[src/rtl/register_file_2r1w_if.sv]
// Operand-store port bundle: one write port, one reserve port,
// two read ports with their registered results.
interface register_file_2r1w_if #(
    parameter int DATA_WIDTH = 8,
    parameter int ADDR_WIDTH = 4
);
    logic                  load;
    logic [ADDR_WIDTH-1:0] waddr;
    logic [DATA_WIDTH-1:0] data_in;
    logic                  reserve;
    logic [ADDR_WIDTH-1:0] reserve_addr;
    logic [ADDR_WIDTH-1:0] raddr_a;
    logic [ADDR_WIDTH-1:0] raddr_b;
    logic [DATA_WIDTH-1:0] data_out_a;
    logic [DATA_WIDTH-1:0] data_out_b;
    logic                  pending_a;
    logic                  pending_b;
    logic                  any_pending;

    modport master (
        output load, waddr, data_in,
        output reserve, reserve_addr,
        output raddr_a, raddr_b,
        input  data_out_a, data_out_b,
        input  pending_a, pending_b, any_pending
    );

    modport slave (
        input  load, waddr, data_in,
        input  reserve, reserve_addr,
        input  raddr_a, raddr_b,
        output data_out_a, data_out_b,
        output pending_a, pending_b, any_pending
    );
endinterface

[src/rtl/register_file_2r1w.sv]
// Two-read/one-write register file with a per-entry pending
// scoreboard and same-edge write-to-read bypass.
module register_file_2r1w #(
    parameter int DATA_WIDTH = 8,
    parameter int ADDR_WIDTH = 4,
    parameter int ZERO_REG   = 0
) (
    input  logic                 clock,
    input  logic                 reset,
    register_file_2r1w_if.slave  bus
);
    localparam int DEPTH = 2 ** ADDR_WIDTH;

    logic [DATA_WIDTH-1:0] mem [DEPTH];
    logic [DEPTH-1:0]      pend;
    logic [DEPTH-1:0]      pend_next;

    logic                  wr_ok;
    logic                  rsv_ok;
    logic [DATA_WIDTH-1:0] rd_data_a;
    logic [DATA_WIDTH-1:0] rd_data_b;
    logic                  rd_pend_a;
    logic                  rd_pend_b;

    // Entry 0 is inert when hardwired to zero.
    assign wr_ok  = bus.load &&
                    !(ZERO_REG != 0 && bus.waddr == '0);
    assign rsv_ok = bus.reserve &&
                    !(ZERO_REG != 0 && bus.reserve_addr == '0);

    // Post-update scoreboard: a same-edge reserve beats the write.
    always_comb begin
        pend_next = pend;
        if (wr_ok) begin
            pend_next[bus.waddr] = 1'b0;
        end
        if (rsv_ok) begin
            pend_next[bus.reserve_addr] = 1'b1;
        end
    end

    // Read-port selection: array, bypass, then zero-register override.
    always_comb begin
        rd_data_a = mem[bus.raddr_a];
        rd_pend_a = pend[bus.raddr_a];
        if (wr_ok && bus.waddr == bus.raddr_a) begin
            rd_data_a = bus.data_in;
            rd_pend_a = pend_next[bus.raddr_a];
        end
        if (ZERO_REG != 0 && bus.raddr_a == '0) begin
            rd_data_a = '0;
            rd_pend_a = 1'b0;
        end

        rd_data_b = mem[bus.raddr_b];
        rd_pend_b = pend[bus.raddr_b];
        if (wr_ok && bus.waddr == bus.raddr_b) begin
            rd_data_b = bus.data_in;
            rd_pend_b = pend_next[bus.raddr_b];
        end
        if (ZERO_REG != 0 && bus.raddr_b == '0) begin
            rd_data_b = '0;
            rd_pend_b = 1'b0;
        end
    end

    // Storage and scoreboard update; reset discards same-edge traffic.
    always_ff @(posedge clock) begin
        if (reset) begin
            for (int i = 0; i < DEPTH; i++) begin
                mem[i] <= '0;
            end
            pend <= '0;
        end else begin
            if (wr_ok) begin
                mem[bus.waddr] <= bus.data_in;
            end
            pend <= pend_next;
        end
    end

    // Registered read results and scoreboard summary.
    always_ff @(posedge clock) begin
        if (reset) begin
            bus.data_out_a  <= '0;
            bus.data_out_b  <= '0;
            bus.pending_a   <= 1'b0;
            bus.pending_b   <= 1'b0;
            bus.any_pending <= 1'b0;
        end else begin
            bus.data_out_a  <= rd_data_a;
            bus.data_out_b  <= rd_data_b;
            bus.pending_a   <= rd_pend_a;
            bus.pending_b   <= rd_pend_b;
            bus.any_pending <= |pend_next;
        end
    end
endmodule

[src/flat_wrapper.sv]
// flat-port wrapper written by rule: the top's interface ports become plain ports
module register_file_2r1w_flat 
#(
    parameter int DATA_WIDTH = 8,
    parameter int ADDR_WIDTH = 4,
    parameter int ZERO_REG   = 0
)
  (clock, reset, bus_load, bus_waddr, bus_data_in, bus_reserve, bus_reserve_addr, bus_raddr_a, bus_raddr_b, bus_data_out_a, bus_data_out_b, bus_pending_a, bus_pending_b, bus_any_pending);
  register_file_2r1w_if #(.DATA_WIDTH(DATA_WIDTH), .ADDR_WIDTH(ADDR_WIDTH)) bus_i ();
  input  logic clock;
  input  logic reset;
  input wire logic [$bits(bus_i.load)-1:0] bus_load;
  input wire logic [$bits(bus_i.waddr)-1:0] bus_waddr;
  input wire logic [$bits(bus_i.data_in)-1:0] bus_data_in;
  input wire logic [$bits(bus_i.reserve)-1:0] bus_reserve;
  input wire logic [$bits(bus_i.reserve_addr)-1:0] bus_reserve_addr;
  input wire logic [$bits(bus_i.raddr_a)-1:0] bus_raddr_a;
  input wire logic [$bits(bus_i.raddr_b)-1:0] bus_raddr_b;
  output wire logic [$bits(bus_i.data_out_a)-1:0] bus_data_out_a;
  output wire logic [$bits(bus_i.data_out_b)-1:0] bus_data_out_b;
  output wire logic [$bits(bus_i.pending_a)-1:0] bus_pending_a;
  output wire logic [$bits(bus_i.pending_b)-1:0] bus_pending_b;
  output wire logic [$bits(bus_i.any_pending)-1:0] bus_any_pending;
  assign bus_i.load = bus_load;
  assign bus_i.waddr = bus_waddr;
  assign bus_i.data_in = bus_data_in;
  assign bus_i.reserve = bus_reserve;
  assign bus_i.reserve_addr = bus_reserve_addr;
  assign bus_i.raddr_a = bus_raddr_a;
  assign bus_i.raddr_b = bus_raddr_b;
  assign bus_data_out_a = bus_i.data_out_a;
  assign bus_data_out_b = bus_i.data_out_b;
  assign bus_pending_a = bus_i.pending_a;
  assign bus_pending_b = bus_i.pending_b;
  assign bus_any_pending = bus_i.any_pending;
  register_file_2r1w #(.DATA_WIDTH(DATA_WIDTH), .ADDR_WIDTH(ADDR_WIDTH), .ZERO_REG(ZERO_REG)) u_core (.clock(clock), .reset(reset), .bus(bus_i));
endmodule
[config.mk]
export PLATFORM = ihp-sg13g2
export DESIGN_NAME = register_file_2r1w_flat
export DESIGN_NICKNAME = d
export VERILOG_FILES = /design/src/rtl/register_file_2r1w_if.sv /design/src/rtl/register_file_2r1w.sv /design/src/flat_wrapper.sv
export SDC_FILE = /design/constraint.sdc
export NUM_CORES = 1
export LEC_CHECK = 0
export ABC_AREA = 0
export BUFFER_PORTS_ARGS = -buffer_cell sg13g2_buf_1
export CAP_MARGIN = 30
export CORE_MARGIN = 24
export CORE_UTILIZATION = 36
export DETAILED_ROUTE_END_ITERATION = 16
export PLACE_DENSITY_LB_ADDON = 0.25
export SLEW_MARGIN = 10
export SYNTH_ARGS = -nofsm -noshare
export SYNTH_HDL_FRONTEND = slang
export SYNTH_SLANG_ARGS = --single-unit
[constraint.sdc]
create_clock -name clock -period 1.8 [get_ports clock]
set_input_delay 0.36 -clock clock [delete_from_list [all_inputs] [get_ports clock]]
set_output_delay 0.36 -clock clock [all_outputs]
set_load 0.01 [all_outputs]
---- Yosys cells after proc, flatten, opt, wreduce, memory -nomap -nowiden ----
Memory sizes are Yosys's and may differ from the RTL's. A register that Yosys moved wholly into a read port is not among the register bits.
Index checks and enable logic that the tools add are counted.
storage, ports and cells
  bits in registers ....................... 19
  RAM bits ................................ 128
  bits of input ports ..................... 28
  output and inout port bits .............. 19
  logic and storage cells ................. 46
  memories ................................ 1
cells by class
  $lt $le $gt $ge ......................... 6
  equal/unequal tests ..................... 2
  muxes and demuxes ....................... 24
  bitwise operators ....................... 3
  reductions and logical operators ........ 6
memory list
  name        words  width  rd ports  clocked after memory_dff  write ports  RTL line                  RTL
  u_core.mem  16     8      2         2                         16           register_file_2r1w.sv:14  logic [DATA_WIDTH-1:0] mem [DEPTH];
operators with widths
  operator                                                                             count
  16-bit 2-to-1 mux                                                                    2
  4-bit by 5-bit less-than comparator with 1-bit output, second input constant         4
  16-bit AND                                                                           1
  1-bit binary-select mux with 4-bit select                                            4
  16-bit inverter                                                                      1
  16-bit OR                                                                            1
  16-bit OR reduction                                                                  1
  1-bit 2-to-1 mux                                                                     14
  1-bit demux with 4-bit select                                                        2
  4-bit == test                                                                        2
  4-bit by 1-bit greater-or-equal comparator with 1-bit output, second input constant  2
  8-bit 2-to-1 mux                                                                     1
  8-bit OR reduction                                                                   1
  1-bit logical AND                                                                    4
  4-bit 2-to-1 mux                                                                     1

---- Logic depth before layout (Yosys ltp) ----
  depth in word-level cells ............... 12
  depth in mapped cells ................... 9
  gate-level depth less buffers ........... 6

---- Least setup slack after synthesis ----
OpenSTA, ideal clock, no wires.
  kind .................................... input-to-reg
  start ................................... input port bus_waddr[0]
  end ..................................... register, netlist name u_core.bus.pending_a
  setup time .............................. 133 ps
  arrival ................................. 1,272 ps
  required time ........................... 1,667 ps
  slack ................................... 395 ps
  stages on the path ...................... 9
  cells stage by stage .................... buf_8 nand2b_1 buf_4 or4_1 buf_4 a22oi_1 mux4_1 or2_1 a221oi_1
between the ends
  cells in the longest elaborated chain, start to end .. 12
  elaborated cells between the ends (all ways) .. 15
  those cells by class .................... order compare (2); eq/ne (1); mux (7); bitwise (3); reduce/logical (2)
RTL lines
  item                                                                                                                                                         RTL line                  RTL
  from (decl)                                                                                                                                                  flat_wrapper.sv:13        input wire logic [$bits(bus_i.waddr)-1:0] bus_waddr;
  4-bit by 5-bit less-than comparator with 1-bit output (not written as such) or 4-bit by 1-bit greater-or-equal comparator with 1-bit output (tied branches)  register_file_2r1w.sv:35  pend_next[bus.waddr] = 1'b0;
  1-bit logical AND (not written as such)                                                                                                                      register_file_2r1w.sv:35
  1-bit 2-to-1 mux (not written as such)                                                                                                                       register_file_2r1w.sv:35
  1-bit demux with 4-bit select                                                                                                                                register_file_2r1w.sv:35
  16-bit inverter (no line)                                                                                                                                    n/a
  16-bit AND (no line)                                                                                                                                         n/a
  16-bit 2-to-1 mux                                                                                                                                            register_file_2r1w.sv:34  if (wr_ok) begin
  16-bit OR (no line)                                                                                                                                          n/a
  16-bit 2-to-1 mux                                                                                                                                            register_file_2r1w.sv:37  if (rsv_ok) begin
  1-bit binary-select mux with 4-bit select                                                                                                                    register_file_2r1w.sv:48  rd_pend_a = pend_next[bus.raddr_a];
  1-bit 2-to-1 mux (not written as such)                                                                                                                       register_file_2r1w.sv:48
  1-bit 2-to-1 mux (*)                                                                                                                                         register_file_2r1w.sv:46  if (wr_ok && bus.waddr == bus.raddr_a) begin
Mark *: on every way between the ends. The rest lies on a longest branch, timed or not. The select of a mux whose other input is x is not followed.
A chain may end at the register's enable or synchronous reset.

==> impl_metrics.py <==
metrics = {
    "critical_path": {
        "required_ns": 2.04,
        "cp-start-kind": "input port",
        "crit_path_max_fanout": 8,
        "ff2ff_path_depth": 5,
        "r2r-end": "u_core.bus.pending_b",
        "cp.arrival_ns": 1.60,
        "crit_type": "input port to flip-flop",
        "crit_path_end_kind": "flip-flop",
        "crit_end": "u_core.mem[15][7]",
        "rrSetupSlack_ns": 0.72,
        "reg2reg_from": "u_core.pend[12]",
        "critPathLaunch": "bus_waddr[1]",
    },
    "synth": {
        "syn_area_per_cell_um2": 18.4,
        "ys_types": 36,
        "ys_top_cells_by_area": "dfrbpq_1 (46%), mux4_1 (20%), nand2_1 (11%)",
        "ys_ff_latch": 163,
        "syn_area_mm2": 0.0175,
        "yosysWarningCount": 1,
        "synth_top_area_frac": 0.456,
        "synth_flop_cell": "dfrbpq_1",
        "synthCells": 954,
        "yosys.area.top_type": "dfrbpq_1",
        "yosysSeqAreaShare": 0.456,
    },
    "global_route": {
        "overflow": 0,
        "grt_pass1_wl_um": 68000,
        "antenna_found_initial": 0,
        "grt_use_total": 0.0864,
        "first_global_vias": 8248,
        "grt_max_degree": 17,
    },
    "clock_network": {
        "postCtsHoldBufs": 0,
        "clockBufferDepth": 3,
        "cts-buffers-inserted": 49,
        "tritoncts": "built",
        "clock_latency_ns": 0.38,
        "cts_root_buf": "buf_8",
        "cts.sinks": 163,
        "htree_levels": 5,
        "ctsResizeCount": 0,
        "post-cts-setup-buffer-count": 0,
        "clk_pin_slew_worst_paths_ns": 0.03,
    },
    "status": {
        "violations": "fanout limit",
        "status": "finished, violations left",
    },
    "timing": {
        "rsz0062_at_grt": "false",
        "drv_fanout": 1,
        "skew_ns": 0.00871,
        "tightest_slew_ns": 0.439,
        "fin_crit_sh": 0.753,
        "hold_viol_final": 0,
        "finalMaxSlewViolations": 0,
        "fmax_mhz": 737,
        "period_needed_ns": 1.36,
        "setup_tns_ns": 0,
        "max_slew_margin": 0.825,
        "setup_viol": 0,
        "setup_ws_ns": 0.444,
    },
    "pwr": {
        "cellLeakagePower_nw": 1750,
        "p_per_area_mw_per_mm2": 461,
        "irDropWorstVdd_v": 0.0185,
    },
    "drt": {
        "top_layer": "Metal5",
        "drt-total-wl_um": 47300,
        "vias": 8273,
        "metal3WireLength_um": 21900,
        "antenna_left": 0,
        "wire_per_inst_um": 37.1,
        "firstDrtPassIters": 4,
        "wl_metal4_um": 2670,
        "drc_errors": 0,
        "wl_metal2_um": 22700,
        "viasPerCell": 6.49,
        "drtIter0Drc": 504,
    },
    "hold_path": {
        "hold_path_depth": 3,
        "holdCritStartpoint": "bus_data_in[0]",
        "min_path_type": "input port to flip-flop",
    },
    "run": {
        "maxCapViolCount": 0,
    },
    "placed_design": {
        "post-place-ws_ns": 0.116,
        "dpl.hpwl_um": 34600,
        "portBuffers": 46,
        "dpl-instance-area_mm2": 0.0194,
        "gp_congestion": 0.515,
        "post-place-cells": 1222,
    },
    "layout": {
        "final_nets": 1301,
        "syn_to_final_growth_pct": 19.6,
        "n_antenna_cell": 0,
        "drive_above_1_share": 0.0699,
        "layoutNonFillerInstCount": 1274,
        "finalInstanceArea_mm2": 0.0210,
    },
    "die": {
        "coreArea_mm2": 0.0475,
        "die_area_mm2": 0.0722,
        "die_x_um": 269,
        "rows": 57,
        "die-height_um": 269,
        "start_util": 0.369,
        "tap_cells": 0,
        "num_io_pins": 47,
    },
}
## registers in the layout, indices dropped and copies added (netlist names)
name,cells
u_core.bus.pending_b,1
u_core.bus.data_out_a,8
u_core.bus.data_out_b,8
u_core.bus.any_pending,1
u_core.mem,128
u_core.bus.pending_a,1
u_core.pend,16
## power breakdown
| part | internal [mW] | switching [mW] |
|---|---|---|
| logic | 0.342 | 0.382 |
| registers | 4.97 | 0.0235 |
| clock network | 2.64 | 1.31 |
| total | 7.96 | 1.71 |
## cells in the final DEF (no fill, tap or decap), drive strengths merged
cell / instances
or3: 2
nor4: 4
nor3: 9
xnor2: 7
and4: 2
or2: 11
a22oi: 20
nor2: 35
nand2: 272
and2: 3
tiehi: 163
a21oi: 150
dfrbpq: 163
a21o: 2
a221oi: 4
mux2: 2
or4: 1
buf: 255
mux4: 91
nand3b: 5
nor2b: 10
nand3: 3
and3: 4
o21ai: 21
nand4: 6
xor2: 1
nand2b: 19
inv: 9
## worst min path at each step
stage / end / slack, ns
after floorplan: u_core.mem[14][0] / 0.29
after global placement: u_core.mem[8][0] / 0.30
after detailed placement: u_core.mem[8][0] / 0.30
after CTS: u_core.mem[12][5] / 0.18
after global routing: u_core.mem[10][1] / 0.18
final: u_core.mem[1][0] / 0.21
## cell usage after synthesis (3+ instances only)
cell / instances
a221oi_1: 4
nor3_1: 7
nor2b_1: 10
inv_1: 6
nand3_1: 3
nand2_1: 271
nand4_1: 6
buf_8: 4
nand2b_1: 19
buf_1: 53
and3_1: 4
nor2_1: 34
or2_1: 11
o21ai_1: 21
a21oi_1: 149
dfrbpq_1: 163
mux4_1: 91
and2_1: 3
buf_2: 26
xnor2_1: 7
a22oi_1: 20
nand3b_1: 5
buf_4: 17
## area by class of cell
class / instances / area (um^2)
Timing Repair Buffer: 206 / 1700
Multi-Input combinational cell: 684 / 8540
Inverter: 6 / 32.7
Tie cell: 163 / 1180
Sequential cell: 163 / 7990
Clock buffer: 49 / 1500
Fill cell: 2846 / 26500
Clock inverter: 3 / 16.3
## routing by layer
layer,up-vias,track usage
Metal5,-,0
Metal2,3874,0.203
Metal4,7,0.00439
Metal3,313,0.145
Metal1,4079,-
## critical path, stage by stage
cell and delay, ns:
buf_1 0.17, nand3_1 0.22, buf_1 0.18, nor2_1 0.10, buf_1 0.33, nand2_1 0.13
a21oi_1 0.11
## cell families (layout without fill, tap and decap cells)
kind of cell / after synthesis / after routing / share of synthesized area
xor gates and xnor gates: 8 / 8 / 0.00663
buffers and inverters: 106 / 264 / 0.0567
muxes: 93 / 93 / 0.200
and+or+nand+nor: 386 / 386 / 0.175
other: 1 / 163 / 0.000414
DFF: 163 / 163 / 0.456
AOI/OAI and AO/OA: 197 / 197 / 0.106
## stage by stage
| step | util | hold WS (ns) | power, mW |
|---|---|---|---|
| after floorplan | - | 0.287 | 5.56 |
| after global routing | 0.442 | 0.184 | 9.89 |
| after detailed placement | 0.410 | 0.299 | 5.75 |
| final | 0.442 | 0.208 | 9.67 |
| after CTS | 0.442 | 0.181 | 9.64 |
| after global placement | 0.410 | 0.296 | 5.75 |
No activity file was read; power rests on OpenSTA's default activity.
